==> src/rtl/pc_fetch_sequencer.sv <==
// Program counter owner and single-outstanding instruction fetch sequencer.
// Handles redirect/trap flush, drain of an in-flight fetch, halt, and a one-entry output slot.
module pc_fetch_sequencer #(
    parameter logic [31:0] RESET_PC = 32'h0000_0000,
    parameter logic [31:0] TRAP_VEC = 32'h0000_0004
) (
    input  logic        clk,
    input  logic        rst_n,
    output logic        imem_req,
    output logic [31:0] imem_addr,
    input  logic        imem_ack,
    input  logic [31:0] imem_rdata,
    output logic        inst_valid,
    output logic [31:0] inst,
    output logic [31:0] inst_pc,
    output logic [31:0] pc_plus4,
    input  logic        stall,
    input  logic        redirect_valid,
    input  logic [31:0] redirect_pc,
    input  logic        trap,
    input  logic        halt,
    output logic        align_err,
    output logic        halted,
    output logic [1:0]  dbg_state
);

    // Memory handshake: a transfer completes in any cycle where imem_req=1 and
    // imem_ack=1; once imem_req rises it and imem_addr hold until that cycle.
    // Decode handshake: the slot transfers in any cycle where inst_valid=1 and stall=0.
    typedef enum logic [1:0] {
        S_IDLE   = 2'd0,
        S_FETCH  = 2'd1,
        S_DRAIN  = 2'd2,
        S_HALTED = 2'd3
    } state_t;

    state_t      state_q, state_d;
    logic [31:0] pc_q, pc_d;
    logic        req_q, req_d;
    logic [31:0] addr_q, addr_d;
    logic [31:0] inst_q, inst_d;
    logic [31:0] inst_pc_q, inst_pc_d;
    logic        valid_q, valid_d;
    logic        align_q, align_d;

    logic        accept;
    logic        redir;
    logic [31:0] tgt_pc;
    logic        req;
    logic        pending;
    logic [31:0] fetch_addr;

    always_ff @(posedge clk or negedge rst_n) begin
        if (!rst_n) begin
            state_q   <= S_IDLE;
            pc_q      <= RESET_PC;
            req_q     <= 1'b0;
            addr_q    <= RESET_PC;
            inst_q    <= 32'h0;
            inst_pc_q <= 32'h0;
            valid_q   <= 1'b0;
            align_q   <= 1'b0;
        end else begin
            state_q   <= state_d;
            pc_q      <= pc_d;
            req_q     <= req_d;
            addr_q    <= addr_d;
            inst_q    <= inst_d;
            inst_pc_q <= inst_pc_d;
            valid_q   <= valid_d;
            align_q   <= align_d;
        end
    end

    always_comb begin
        accept     = valid_q && !stall;
        redir      = (state_q != S_HALTED) && (trap || redirect_valid);
        tgt_pc     = trap ? TRAP_VEC : {redirect_pc[31:2], 2'b00};
        // An in-flight request keeps its captured address even after pc moves on.
        fetch_addr = req_q ? addr_q : pc_q;

        req = 1'b0;
        if (state_q == S_FETCH) begin
            req = req_q || (!halt && (!valid_q || accept));
        end else if (state_q == S_DRAIN) begin
            req = 1'b1;
        end
        pending = req && !imem_ack;

        state_d   = state_q;
        pc_d      = pc_q;
        req_d     = 1'b0;
        addr_d    = addr_q;
        inst_d    = inst_q;
        inst_pc_d = inst_pc_q;
        valid_d   = valid_q && !accept;
        align_d   = redir && !trap && (redirect_pc[1:0] != 2'b00);

        case (state_q)
            S_IDLE: begin
                state_d = halt ? S_HALTED : S_FETCH;
            end
            S_FETCH: begin
                req_d = pending;
                if (pending) begin
                    addr_d = fetch_addr;
                end
                if (req && imem_ack && !redir) begin
                    inst_d    = imem_rdata;
                    inst_pc_d = fetch_addr;
                    valid_d   = 1'b1;
                    pc_d      = fetch_addr + 32'd4;
                end
                if (redir && pending) begin
                    state_d = S_DRAIN;
                end else if (halt && !pending) begin
                    state_d = S_HALTED;
                end
            end
            S_DRAIN: begin
                req_d = pending;
                if (!pending) begin
                    state_d = halt ? S_HALTED : S_FETCH;
                end
            end
            default: begin
            end
        endcase

        // Flush wins over both a fresh load and a stalled slot.
        if (redir) begin
            pc_d    = tgt_pc;
            valid_d = 1'b0;
        end
    end

    assign imem_req   = req;
    assign imem_addr  = fetch_addr;
    assign inst_valid = valid_q;
    assign inst       = inst_q;
    assign inst_pc    = inst_pc_q;
    assign pc_plus4   = inst_pc_q + 32'd4;
    assign align_err  = align_q;
    assign halted     = (state_q == S_HALTED);
    assign dbg_state  = state_q;

endmodule
==> config.mk <==
export PLATFORM = ihp-sg13g2
export DESIGN_NAME = pc_fetch_sequencer
export DESIGN_NICKNAME = d
export VERILOG_FILES = /design/src/rtl/pc_fetch_sequencer.sv
export SDC_FILE = /design/constraint.sdc
export NUM_CORES = 1
export LEC_CHECK = 0
export BUFFER_PORTS_ARGS = -buffer_cell sg13g2_buf_4
export CORE_UTILIZATION = 30
export CTS_CLUSTER_SIZE = 4
export DETAILED_ROUTE_END_ITERATION = 6
export SLEW_MARGIN = 20
export SYNTH_ARGS = -nofsm -noshare
export SYNTH_HDL_FRONTEND = slang
export SYNTH_SLANG_ARGS = --single-unit
export TNS_END_PERCENT = 5
==> constraint.sdc <==
create_clock -name clk -period 3.9 [get_ports clk]
set_input_delay 0.78 -clock clk [delete_from_list [all_inputs] [get_ports clk]]
set_output_delay 0.78 -clock clk [all_outputs]
set_load 0.1 [all_outputs]
==> ihp-sg13g2_excerpts/config.mk <==
# Some lines of ihp-sg13g2/config.mk
# A value set with ?= is a default, which the design's own settings replace.
export DONT_USE_CELLS += \
sg13g2_lgcp_1 \
sg13g2_sighold \
sg13g2_slgcp_1 \
sg13g2_dfrbp_2
export IO_PLACER_V ?= Metal2
export IO_PLACER_H ?= Metal3
export MIN_ROUTING_LAYER    ?= Metal2
export MAX_ROUTING_LAYER    ?= Metal5
==> ihp-sg13g2_excerpts/tech.lef <==
# Some lines of ihp-sg13g2/lef/sg13g2_tech.lef
LAYER Metal1
  TYPE ROUTING ;
  DIRECTION HORIZONTAL ;
  PITCH 0.42 ;
  WIDTH 0.16 ;
END Metal1
LAYER Metal2
  TYPE ROUTING ;
  DIRECTION VERTICAL ;
  PITCH 0.48 ;
  WIDTH 0.20 ;
END Metal2
LAYER Metal3
  TYPE ROUTING ;
  DIRECTION HORIZONTAL ;
  PITCH 0.42 ;
  WIDTH 0.20 ;
END Metal3
LAYER Metal4
  TYPE ROUTING ;
  DIRECTION VERTICAL ;
  PITCH 0.48 ;
  WIDTH 0.20 ;
END Metal4
LAYER Metal5
  TYPE ROUTING ;
  DIRECTION HORIZONTAL ;
  PITCH 0.42 ;
  WIDTH 0.20 ;
END Metal5
# Some lines of ihp-sg13g2/lef/sg13g2_stdcell.lef
SITE CoreSite
  CLASS CORE ;
  SIZE 0.48 BY 3.78 ;
END CoreSite
==> ihp-sg13g2_excerpts/setRC.tcl <==
# Some lines of ihp-sg13g2/setRC.tcl
# Resistance in kohm and capacitance in pF, per um of wire. Final timing uses extracted values instead.
set_layer_rc -layer Metal2 -resistance 2.53519E-03 -capacitance 1.69121E-04
set_layer_rc -layer Metal3 -resistance 1.54329E-03 -capacitance 1.82832E-04
set_layer_rc -layer Metal4 -resistance 6.31424E-04 -capacitance 1.66454E-04
set_layer_rc -layer Metal5 -resistance 6.84051E-04 -capacitance 8.57431E-05
set_wire_rc -signal -resistance 2.07259E-03 -capacitance 1.73072E-04
set_wire_rc -clock -resistance 2.48603E-03 -capacitance 1.44812E-04
==> ihp-sg13g2_excerpts/cells.lib <==
/* Excerpt of the cell library that the flow read, with its values unchanged. It holds, for a
   selection of cell families, the type with the most instances after synthesis of run 1. It also
   covers part of the worst setup path after layout of run 1. Some of that path's arcs have their
   delay table, with only the index points near the path's slews and loads. Further tables are
   examples, with their first few index points only. Other cells, attributes and tables are omitted.
   */
/* ihp-sg13g2/lib/sg13g2_stdcell_typ_1p20V_25C.lib */
library (sg13g2_stdcell_typ_1p20V_25C) {
  delay_model : table_lookup;
  capacitive_load_unit (1,pf);
  leakage_power_unit : "1pW";
  time_unit : "1ns";
  voltage_unit : "1V";
  input_threshold_pct_fall : 50;
  input_threshold_pct_rise : 50;
  nom_temperature : 25;
  nom_voltage : 1.2;
  output_threshold_pct_fall : 50;
  output_threshold_pct_rise : 50;
  slew_lower_threshold_pct_fall : 20;
  slew_lower_threshold_pct_rise : 20;
  slew_upper_threshold_pct_fall : 80;
  slew_upper_threshold_pct_rise : 80;
  operating_conditions (sg13g2_stdcell_typ_1p20V_25C) {
    process : 1;
    temperature : 25;
    voltage : 1.2;
  }
  lu_table_template (TIMING_DELAY_7x7ds1) {
    variable_1 : input_net_transition;
    variable_2 : total_output_net_capacitance;
  }
  power_lut_template (passive_POWER_7x1ds1) {
    variable_1 : input_transition_time;
  }
  cell (sg13g2_buf_4) {
    area : 14.5152;
    pin (X) {
      direction : "output";
      function : "A";
      max_capacitance : 1.2;
      timing () {
        related_pin : "A";
        timing_sense : positive_unate;
        timing_type : combinational;
        cell_rise (TIMING_DELAY_7x7ds1) {
          index_1 ("0.0186, 0.0966");
          index_2 ("0.001, 0.0936, 0.156, 0.2592");
          values ( \
            "0.0708627, 0.146472, 0.190494, 0.262318", \
            "0.112562, 0.189354, 0.233147, 0.305124" \
          );
        }
      }
    }
    pin (A) {
      direction : "input";
      capacitance : 0.00370215;
    }
  }
  cell (sg13g2_dfrbpq_1) {
    area : 48.9888;
    cell_leakage_power : 510.516;
    pin (Q) {
      direction : "output";
      function : "IQ";
      max_capacitance : 0.3;
      timing () {
        related_pin : "CLK";
        timing_sense : non_unate;
        timing_type : rising_edge;
        cell_rise (TIMING_DELAY_7x7ds1) {
          index_1 ("0.0186, 0.0966, 0.174");
          index_2 ("0.0234, 0.039");
          values ( \
            "0.221556, 0.264872", \
            "0.259702, 0.303134", \
            "0.28525, 0.328671" \
          );
        }
      }
    }
    pin (CLK) {
      direction : "input";
      capacitance : 0.00276968;
      internal_power () {
        rise_power (passive_POWER_7x1ds1) {
          index_1 ("0.0186, 0.0966, 0.174");
          values ( \
            "0.0110468, 0.0106605, 0.0106869" \
          );
        }
      }
    }
    pin (D) {
      direction : "input";
      capacitance : 0.00141962;
    }
    pin (RESET_B) {
      direction : "input";
      capacitance : 0.00508666;
    }
    ff (IQ,IQN) {
      clear : "RESET_B'";
      clocked_on : "CLK";
      next_state : "D";
    }
  }
  cell (sg13g2_mux2_1) {
    area : 18.144;
    cell_leakage_power : 246.339;
    pin (X) {
      direction : "output";
      function : "(!S*A0)+(S*A1)";
      max_capacitance : 0.3;
    }
    pin (A0) {
      direction : "input";
      capacitance : 0.00278055;
    }
    pin (A1) {
      direction : "input";
      capacitance : 0.00288461;
    }
    pin (S) {
      direction : "input";
      capacitance : 0.00505031;
    }
  }
  cell (sg13g2_nand4_1) {
    area : 10.8864;
    pin (Y) {
      direction : "output";
      function : "!(A*B*C*D)";
      max_capacitance : 0.3;
      timing () {
        related_pin : "B";
        timing_sense : negative_unate;
        timing_type : combinational;
        cell_fall (TIMING_DELAY_7x7ds1) {
          index_1 ("0.0966, 0.174");
          index_2 ("0.0234, 0.039, 0.0648");
          values ( \
            "0.281225, 0.404159, 0.607289", \
            "0.311595, 0.435433, 0.638403" \
          );
        }
      }
    }
    pin (A) {
      direction : "input";
      capacitance : 0.00287103;
    }
    pin (B) {
      direction : "input";
      capacitance : 0.00301034;
    }
    pin (C) {
      direction : "input";
      capacitance : 0.00302907;
    }
    pin (D) {
      direction : "input";
      capacitance : 0.00299934;
    }
  }
  cell (sg13g2_o21ai_1) {
    area : 9.072;
    cell_leakage_power : 126.64;
    pin (Y) {
      direction : "output";
      function : "!((A1+A2)*B1)";
      max_capacitance : 0.3;
    }
    pin (A1) {
      direction : "input";
      capacitance : 0.00337155;
    }
    pin (A2) {
      direction : "input";
      capacitance : 0.0033406;
    }
    pin (B1) {
      direction : "input";
      capacitance : 0.00320963;
    }
  }
  cell (sg13g2_xnor2_1) {
    area : 14.5152;
    pin (Y) {
      direction : "output";
      function : "!(A^B)";
      max_capacitance : 0.3;
      timing () {
        related_pin : "B";
        timing_sense : non_unate;
        timing_type : combinational;
        cell_rise (TIMING_DELAY_7x7ds1) {
          index_1 ("0.0186, 0.0966");
          index_2 ("0.001, 0.0234");
          values ( \
            "0.04714, 0.18021", \
            "0.0754391, 0.216223" \
          );
        }
      }
    }
    pin (A) {
      direction : "input";
      capacitance : 0.00562179;
    }
    pin (B) {
      direction : "input";
      capacitance : 0.00508831;
    }
  }
}
# == Cells and area after synthesis of run 1, for the excerpt's cell types ==
# synth_cell_usage
cell,count,total_area_um2
dfrbpq_1,133,6515.5
mux2_1,72,1306.4
o21ai_1,70,635.0
xnor2_1,45,653.2
nand4_1,13,141.5
buf_4,4,58.1
types not in the excerpt (29),354,3227.1
all cells,691,12536.8

# == Worst setup path after layout of run 1, arc by arc ==
# With extracted wires. A load is pins plus wire; the timer also models wire resistance, so a delay can differ from the table's value at that load.
# layout_path_start
path_kind,reg2out
launch_clk_at_ns,0.3610
# layout_arcs
cell,pins,edges,wire_delay_in_ns,input_transition_ns,fanout,load_pF,cell_delay_ns
dfrbpq_1,CLK to Q,rise to rise,0.0000,0.0248,6,0.0278,0.2368
nand4_1,B to Y,rise to fall,0.0001,0.1186,5,0.0323,0.3593
or3_1,B to X,fall to fall,0.0012,0.3740,2,0.0139,0.2620
nor3_2,B to Y,fall to rise,0.0001,0.0726,6,0.0346,0.2339
and4_1,C to X,rise to rise,0.0005,0.2447,3,0.0241,0.2889
nand3_1,C to Y,rise to fall,0.0005,0.1176,1,0.0057,0.1178
xnor2_1,B to Y,fall to rise,0.0000,0.0814,1,0.0048,0.0936
buf_4,A to X,rise to rise,0.0000,0.0771,1,0.1049,0.1857
# layout_capture
t_arrival_ns,2.1430
required_ns,3.1200
path_slack_ns,0.9770

==> run_results.csv, run 1 <==
group,metric,value,unit
placement,io_buffers,204,
timing,finClkSkew,0.01001,ns
finish,nFillCells,2450,
clocking,numClockSinks,133,
min_path,hp-class,"flop to flop",
floorplan,die_w,239.4,um
power,max-vdd-ir-drop,0.01453,V
status,outcome,"finished, violations left",
timing,setup_tns,0,ns
route,drcViolationCount,0,
clocking,cts_tree,"done",
placement,place_congestion,0.5398,
finish,multi_input_area,5222,um2
global_route,first_global_vias,6284,
finish,n_antenna_cell,0,
setup_path,r2r-end,"pc_q[29]",
floorplan,fp.dieH,239.4,um
synthesis,synth_nets,762,
floorplan,taps,0,
global_route,metal2_usage,15.86,%
route,initialDrtViolationCount,241,
clocking,path_clk_slew,0.02,ns
finish,area_growth,34.69,%
placement,dp_hpwl,25610,um
global_route,grt_use_metal3,13.58,%
timing,finalSetupViolCount,0,
timing,drv_fanout,1,
setup_path,worst_r2r_path_depth,10,
global_route,grtUsageTotal,7.352,%
floorplan,start_util,30.68,%
route,drt_wl_total,31680,um
setup_path,worstPathMaxFanout,6,
timing,fin_crit_sh,74.95,%
global_route,grt_overflow,0,
setup_path,setup.worst_path.start,"inst_pc[3]",
route,vias_per_cell,6.043,
synthesis,synthesis.area,12540,um2
synthesis,synth_seq_area_share,51.97,%
power,p_per_area,282.9,nW/um2
setup_path,critPathCapture,"pc_plus4[31]",
clocking,h-tree-depth,5,
route,ant_nets,0,
power,p_leak,1639,nW
global_route,grt_max_degree,17,
status,violations,"max-fanout violations",
setup_path,r2r_start,"req_q",
timing,slew_headroom,76.32,%
clocking,cts_hold_buffers,0,
global_route,globalRoutemetal4Util,0.1219,%
timing,fmax,342.1,MHz
synthesis,ys_ff_latch,133,
synthesis,ys_types,35,
synthesis,avgSynthCellArea,18.14,um2
clocking,ctsResizeCount,0,
global_route,top_usage_layer,"Metal2",
global_route,grt_antenna_before_repair,0,
finish,drive_above_1_share,28.15,%
power,total_power,0.004778,W
finish,fin_nets,1020,
setup_path,cp.arrival,2.14,ns
floorplan,design.die.area,57330,um2
setup_path,cp-end-kind,"output pin",
timing,tightest_slew,0.5938,ns
flow_run,drv_cap,0,
route,wl_per_cell,33.27,um
setup_path,start_kind,"flop",
timing,drv_slew,0,
floorplan,coreArea,40870,um2
synthesis,yosysWarnings,1,
floorplan,ios,205,
timing,rsz0062_at_grt,"no",
setup_path,cp.required,3.12,ns
clocking,cts_root_buf,"buf_8",
route,dr_total_vias,5753,
clocking,clk_latency,0.37,ns
route,drt_first_pass_iters,4,
setup_path,worst-r2r-setup-slack,1.47,ns
timing,min_period,2.923,ns
clocking,numCtsBuffers,49,
setup_path,worstSetupPathType,"flop to output pin",
clocking,cts_max_path_buffers,3,
floorplan,rows,53,
timing,finalHoldViolCount,0,
global_route,grt_pass1_wl,47250,um
clocking,cts_setup_buffers,0,
finish,regArea,6516,um2
synthesis,synth_cells,691,
-- synthesized netlist by cell type --
cell	instances	area, um2
nor4_1	9	97.98
o21ai_1	70	635.0
buf_16	2	90.72
buf_8	2	47.17
nor2b_1	18	163.3
dfrbpq_1	133	6516
inv_1	29	157.9
a21oi_1	30	272.2
a22oi_1	18	195.3
or4_1	1	14.52
xor2_1	4	58.06
a21o_1	3	38.10
and2_1	9	81.65
xnor2_1	45	653.2
nor3_1	10	90.72
buf_2	18	163.3
nor2_1	20	145.2
and3_1	6	76.20
buf_1	36	261.3
inv_2	3	21.77
a221oi_1	5	72.58
nand4_1	13	141.5
nand3_1	31	281.2
a21oi_2	5	72.58
buf_4	4	58.06
or3_1	3	38.10
nand2b_1	12	108.9
nand3b_1	7	88.91
mux2_2	1	19.96
and4_1	1	14.52
nor3_2	2	32.66
or2_1	4	36.29
nor4_2	1	21.77
mux2_1	72	1306
nand2_1	64	464.5
-- through the flow --
stage	setup slack, ns	instance area (um2)	hold slack, ns	instances	utilization (%)
floorplan	0.9243	12540	0.2632	691	-
global placement	1.340	15360	0.2775	898	37.57
detailed placement	1.300	15360	0.2785	898	37.57
CTS	0.8877	16890	0.2858	952	41.32
global route	0.7718	16890	0.3036	952	41.32
finish	0.9770	16890	0.2888	952	41.32
-- kinds of logic (layout without fill, tap and decap cells) --
kind of cell,count (synthesis),count (layout),share of synthesized area [%]
AO/OA/AOI/OAI,131,131,10.26
XOR/XNOR,49,49,5.673
buffers and inverters,94,355,6.382
flip-flops,133,133,51.97
multiplexers,73,73,10.58
AND/OR/NAND/NOR,211,211,15.14
-- how the worst min path moves through the flow --
stage          startpoint    endpoint  cells after the start
3_5_place_dp   addr_q[31]  addr_q[31]                      2
6_report       addr_q[11]  addr_q[11]                      2
4_1_cts        addr_q[31]  addr_q[31]                      2
2_1_floorplan  addr_q[11]  addr_q[11]                      2
5_1_grt        addr_q[11]  addr_q[11]                      2
3_3_place_gp   addr_q[31]  addr_q[31]                      2
-- cell type report --
class / count / share of cell area [%]
Clock inverter: 5 / 0.1612
Timing Repair Buffer: 269 / 20.36
Clock buffer: 49 / 8.907
Inverter: 32 / 1.064
Multi-Input combinational cell: 464 / 30.92
Sequential cell: 133 / 38.58
-- sequential cells by signal (all words and copies together), names as in the netlist --
name        flops
addr_q         32
align_err       1
dbg_state       2
inst           32
inst_pc        32
inst_valid      1
pc_q           32
req_q           1
-- where the power goes --
part           internal, W  switching (W)
logic             0.000286       0.000693
registers          0.00202      0.0000606
clock network      0.00122       0.000499
total              0.00352        0.00125
-- per-layer routing --
| layer | vias up | routed length (um) |
|---|---|---|
| Metal1 | 2999 | - |
| Metal2 | 2663 | 14610 |
| Metal3 | 88 | 16370 |
| Metal4 | 3 | 682 |
| Metal5 | - | 13 |
-- critical path, cell delays in order, from the launching register on --
cell      delay [ns]
dfrbpq_1        0.24
nand4_1         0.36
or3_1           0.26
nor3_2          0.23
and4_1          0.29
nand3_1         0.12
xnor2_1         0.09
buf_4           0.19
-- layout by cell type (no fill, tap or decap), drive strengths merged --
cell / n
and4: 1
inv: 37
a21o: 3
nand2: 64
nand4: 13
nor4: 10
buf: 318
or4: 1
or2: 4
a221oi: 5
nand3: 31
xor2: 4
or3: 3
xnor2: 45
mux2: 73
o21ai: 70
nor2b: 18
and2: 9
a22oi: 18
and3: 6
nor3: 12
dfrbpq: 133
nand2b: 12
nand3b: 7
a21oi: 35
nor2: 20
No activity file was read; power rests on OpenSTA's default activity.
==> run 2, diff against run 1 <==
Settings changed: ABC_AREA set to 1.
Clock period 3.9 ns to 2.3 ns, I/O delays scaled along.
==> run 2 against run 1 <==
  * The flow finishes with violations (max-fanout violations, negative setup slack)
  * Setup slack got worse by 2.1 ns
  * First-iteration DRC count down 2.9%
  * Largest cell class unchanged
  * Combinational power increased to 9.1 times the previous value
  * Clock-buffer cell count rose by 1
  * Via count up 11%
  * Final cell count up 27%
  * Critical path depth grew 26
  * Core utilization is 4.0 points higher
  * Clock power grew 70%
  * Design area increased by 8.3%
==> run_results.csv, run 2 <==
group,metric,value,unit
min_path,hp-class,"primary input to flop",
route,initialDrtViolationCount,234,
timing,tightest_slew,0.3769,ns
synthesis,synth.most_common_cell,"inv_1",
power,clockPowerShare,17.4,%
placement,place_area,16100,um2
finish,drive_above_1_share,28.37,%
setup_path,cp.arrival,2.98,ns
floorplan,die_w,237.3,um
setup_path,worstSetupPathType,"flop to output pin",
setup_path,path_buf_inv,31,
global_route,grt_antenna_before_repair,0,
timing,drv_fanout,1,
placement,dp_hpwl,24050,um
synthesis,synthesis.area,12270,um2
timing,finalHoldViolCount,0,
finish,final_common_cell,"buf_1",
power,p_per_area,918.3,nW/um2
timing,finalSetupViolCount,23,
global_route,grt_overflow,0,
setup_path,worstPathMaxFanout,2,
synthesis,synth_top_area_share,53.09,%
synthesis,avgSynthCellArea,15.74,um2
timing,fmax,290.6,MHz
setup_path,cp_common_cell,"buf_1",
clocking,path_clk_slew,0.03,ns
floorplan,coreArea,40390,um2
clocking,cts_hold_buffers,0,
power,seq_power_share,29.7,%
finish,final_area,18290,um2
placement,place_congestion,0.5183,
clocking,cts_max_path_buffers,3,
synthesis,yosys-top-cells-count,"inv_1, dfrbpq_1, nand2_1",
synthesis,synth_nets,851,
synthesis,ys_types,26,
route,dr_total_vias,6385,
power,p_leak,1521,nW
status,violations,"max-fanout violations, negative setup slack",
synthesis,synthFlopType,"dfrbpq_1",
synthesis,synth.area.top_cells,"dfrbpq_1, nand2_1, inv_1, a21oi_1, mux2_1",
power,pwr-share-comb,52.8,%
setup_path,cp-end-kind,"output pin",
setup_path,critPathSlowestCell,"dfrbpq_2",
global_route,first_global_vias,6548,
route,drt_wl_total,30650,um
power,p_sw_share,44.81,%
timing,setup_tns,-11.01,ns
synthesis,synth_seq_area_share,53.09,%
flow_run,drv_cap,0,
timing,worst_slack,-1.141,ns
power,total_power,0.01679,W
route,drcViolationCount,0,
status,outcome,"finished, violations left",
synthesis,yosysWarnings,1,
floorplan,start_util,30.39,%
finish,n_antenna_cell,0,
clocking,clk_latency,0.38,ns
floorplan,design.die.area,56300,um2
floorplan,taps,0,
finish,final_util,45.28,%
setup_path,start_kind,"flop",
timing,fin_hold_ws,0.2712,ns
route,drt_first_pass_iters,4,
synthesis,yosysTopAreaCell,"dfrbpq_1",
timing,drv_slew,0,
finish,area_growth,49.00,%
clocking,numCtsBuffers,49,
finish,final_cell_mix,"buf_1, buf_4, inv_1",
clocking,numClockSinks,133,
global_route,grt_max_degree,17,
route,ant_nets,0,
finish,regArea,6526,um2
floorplan,ios,205,
clocking,cts_tree,"done",
timing,fin_crit_sh,149.6,%
global_route,grtUsageTotal,6.917,%
finish,fin_nets,1276,
finish,multi_input_area,4641,um2
clocking,h-tree-depth,5,
clocking,cts_root_buf,"buf_8",
route,wl_per_cell,25.35,um
setup_path,cp.required,1.84,ns
timing,finClkSkew,0.02477,ns
power,max-vdd-ir-drop,0.03286,V
placement,io_buffers,204,
power,internal-power,0.009267,W
setup_path,cp_top_family,"buffers and inverters",
timing,min_period,3.441,ns
global_route,grt_pass1_wl,44850,um
setup_path,cpPeakStageDelay,0.18,ns
finish,nFillCells,2468,
route,vias_per_cell,5.281,
timing,rsz0062_at_grt,"yes",
power,p_switching,0.007526,W
timing,slew_headroom,84.97,%
floorplan,rows,53,
floorplan,fp.dieH,237.3,um
synthesis,ys_ff_latch,133,
synthesis,synth_cells,780,
==> run 2: kinds of logic after synthesis <==
| kind of cell | count (synthesis) | share of synthesized area (%) |
|---|---|---|
| simple gates | 248 | 16.84 |
| buf+inv | 179 | 9.432 |
| mux | 34 | 5.026 |
| flops | 133 | 53.09 |
| xor+xnor | 28 | 3.311 |
| compound gates | 158 | 12.31 |
==> run 2: power by group through the flow <==
stage | clock network (W) | logic (W) | registers [W]
after floorplan | 0 | 0.00424 | 0.00680
after global placement | 0 | 0.00847 | 0.00498
after detailed placement | 0 | 0.00851 | 0.00501
after CTS | 0.00297 | 0.00873 | 0.00499
after global routing | 0.00309 | 0.00933 | 0.00507
final | 0.00293 | 0.00887 | 0.00499
==> run 2: metrics by stage <==
stage / instances / setup slack, ns
CTS: 1156 / -1.031
detailed placement: 1100 / -0.6241
global route: 1209 / -1.339
floorplan: 780 / -1.166
finish: 1209 / -1.141
global placement: 1100 / -0.5987
==> run 2: worst paths after layout <==
check,to,startpoint,depth (start not counted),slack (ns)
max,pc_plus4[4],inst_pc[3],33,-1.14
min,inst[12],imem_rdata[12],2,0.27
max reg2reg,pc_q[28],req_q,23,-0.04
min reg2reg,pc_q[18],pc_q[18],2,0.30
max in group asynchronous,pc_q[25],rst_n,4,1.33
min in group asynchronous,inst_pc[16],rst_n,1,0.33
==> run 2: layer usage <==
metal / wire (um) / share of wire (%) / GRT usage (%)
Metal5: 0 / 0 / 0
Metal4: 322 / 1.1 / 0
Metal3: 14810 / 48 / 12.19
Metal2: 15520 / 51 / 15.76
==> run 2: cell type report <==
cell class,instances,area share (%)
Clock buffer,50,8.264
Clock inverter,5,0.1488
Inverter,140,4.385
Multi-Input combinational cell,468,25.38
Sequential cell,133,35.68
Timing Repair Buffer,413,26.14
==> run 2: worst register-to-register path: stages, from the launching register on <==
cell      delay, ns
dfrbpq_2       0.19
buf_4          0.10
inv_16         0.03
nand2_2        0.04
nand2_2        0.04
nand2_2        0.07
nor3_2         0.10
nand4_1        0.11
buf_2          0.11
nor3_2         0.10
nand4_1        0.11
buf_2          0.11
nor3_2         0.09
nand4_1        0.12
buf_4          0.11
nor3_2         0.10
nand4_1        0.12
buf_2          0.11
buf_2          0.09
nor2_2         0.11
nand2_2        0.07
nand2_1        0.04
nand3_1        0.07
a22oi_1        0.08
==> run 2: what timing repair did <==
item	4_1_cts	5_1_grt
setup buffers	1	54
gates resized for setup	23	14
setup endpoints to repair	29	31
pin swaps	3	18
cloned	0	0
==> run 3, diff against run 2 <==
Settings changed: CORE_MARGIN set to 20.
==> run 3 against run 2 <==
  * The run still ends with max-fanout violations, negative setup slack unresolved
  * Total power decreased by 1.1%
  * Largest power group unchanged
  * Via count decreased by 4.2%
  * Clock power about the same
  * Register-to-register slack got worse by 0.06 ns
  * First-iteration DRC count increased by 4.3%
  * Maximum frequency increased by 8.9%
  * Final cell count decreased by 4.3%
  * Sequential cell count unchanged
  * Global-route usage decreased by 0.077 points
  * Setup slack improved by 0.28 ns
==> run_results.csv, run 3 (synthesis gave the netlist of run 2 again) <==
group,metric,value,unit
finish,fin_nets,1224,
setup_path,worstPathMaxFanout,3,
floorplan,fp.dieH,242.3,um
timing,drv_fanout,1,
global_route,first_global_vias,6624,
route,dr_total_vias,6114,
setup_path,cpPeakStageDelay,0.18,ns
clocking,clk_latency,0.38,ns
floorplan,rows,52,
clocking,numCtsBuffers,49,
timing,drv_slew,0,
placement,dp_hpwl,24380,um
power,p_per_area,932.4,nW/um2
finish,final_common_cell,"buf_4",
setup_path,cp.required,1.84,ns
route,wl_per_cell,26.32,um
power,max-vdd-ir-drop,0.02138,V
placement,dp.cells,1096,
clocking,cts_max_path_buffers,3,
route,drcViolationCount,0,
finish,area_growth,45.16,%
clocking,h-tree-depth,5,
global_route,grt_pass1_wl,45980,um
clocking,cts_root_buf,"buf_8",
floorplan,ios,205,
clocking,numClockSinks,133,
route,drt_first_pass_iters,4,
timing,fin_crit_sh,137.3,%
finish,n_antenna_cell,0,
status,outcome,"finished, violations left",
setup_path,cp-end-kind,"output pin",
power,p_leak,1507,nW
floorplan,taps,0,
global_route,grt_overflow,0,
timing,rsz0062_at_grt,"yes",
setup_path,cp.arrival,2.70,ns
finish,final_cell_mix,"buf_4, buf_1, inv_1",
timing,fmax,316.6,MHz
finish,final_util,44.86,%
route,initialDrtViolationCount,244,
timing,slew_headroom,88.28,%
timing,finClkSkew,0.02060,ns
timing,tightest_slew,0.2938,ns
status,violations,"max-fanout violations, negative setup slack",
setup_path,cp_common_cell,"nand2_2",
finish,final_cell_count_no_fill,1157,
timing,min_period,3.158,ns
flow_run,drv_cap,0,
global_route,grtUsageTotal,6.840,%
finish,multi_input_area,4627,um2
finish,drive_above_1_share,28.44,%
route,vias_per_cell,5.284,
finish,nFillCells,2410,
floorplan,design.die.area,58700,um2
setup_path,start_kind,"flop",
floorplan,coreArea,39720,um2
finish,regArea,6526,um2
route,ant_nets,0,
setup_path,critPathSlowestCell,"dfrbpq_2",
floorplan,die_w,242.3,um
clocking,cts_hold_buffers,0,
placement,place_congestion,0.5409,
placement,io_buffers,204,
floorplan,start_util,30.90,%
setup_path,worstSetupPathType,"flop to output pin",
timing,finalHoldViolCount,0,
min_path,hp-class,"primary input to flop",
timing,finalSetupViolCount,21,
global_route,grt_max_degree,17,
placement,place_ws,-0.5975,ns
clocking,path_clk_slew,0.02,ns
clocking,cts_tree,"done",
global_route,grt_antenna_before_repair,0,
power,total_power,0.01661,W
timing,worst_slack,-0.8584,ns
route,drt_wl_total,30450,um
[run 3: cell count changes in the layout (fill, tap and decap cells not counted), sizes merged]
cell,before,now
buf,463,411
[run 3: worst max-delay path: cells and delay by family (launching register included)]
family / cells / cell delay (ns)
AND/OR/NAND/NOR: 29 / 2.04
flip-flops: 1 / 0.18
buffers and inverters: 1 / 0.11
[run 3: worst paths after layout]
path / from / endpoint / slack, ns / depth (start not counted)
setup / recovery: inst_pc[2] / pc_plus4[31] / -0.86 / 30
hold / removal: imem_rdata[0] / inst[0] / 0.27 / 2
setup reg to reg: req_q / pc_q[29] / -0.10 / 20
hold reg to reg: pc_q[30] / pc_q[30] / 0.30 / 2
max in group asynchronous: rst_n / inst_pc[24] / 1.32 / 4
min in group asynchronous: rst_n / inst[17] / 0.40 / 2
[run 3: what timing repair did]
item / 4_1_cts / 5_1_grt
gates resized for setup: 19 / 4
setup endpoints to repair: 23 / 28
setup buffers: 3 / 3
pin swaps: 6 / 6
[run 3: routing by layer]
layer   share of wire (%)  up-vias  global-route usage (%)  routed length, um
Metal2                 49     2705                   15.28              14910
Metal1                  -     3344                       -                  -
Metal3                 50       59                   12.34              15230
Metal4               0.97        6                       0                294
Metal5              0.053        -                       0                 16
[run 3: layout make-up]
| type | instances | share of cell area (%) |
|---|---|---|
| sequential | 133 | 36.63 |
| multi-input combinational | 468 | 25.97 |
| timing repair buffer | 361 | 24.30 |
| clock buffer | 50 | 8.483 |
| inverter | 140 | 4.470 |
| clock inverter | 5 | 0.1527 |
[run 3: power breakdown]
group / total, W / switching [W] / internal, W
Combinational: 0.00868 / 0.00623 / 0.00245
Clock: 0.00294 / 0.000872 / 0.00207
Sequential: 0.00499 / 0.000394 / 0.00459
[run 3: per-stage QoR]
| step | setup TNS (ns) | instance area (um2) | hold WS, ns |
|---|---|---|---|
| after floorplan | -12.99 | 12300 | 0.2744 |
| after global placement | -4.331 | 16060 | 0.2855 |
| after detailed placement | -4.819 | 16060 | 0.2886 |
| after CTS | -9.938 | 17780 | 0.2463 |
| after global routing | -14.23 | 17820 | 0.2052 |
| final | -8.125 | 17820 | 0.2742 |
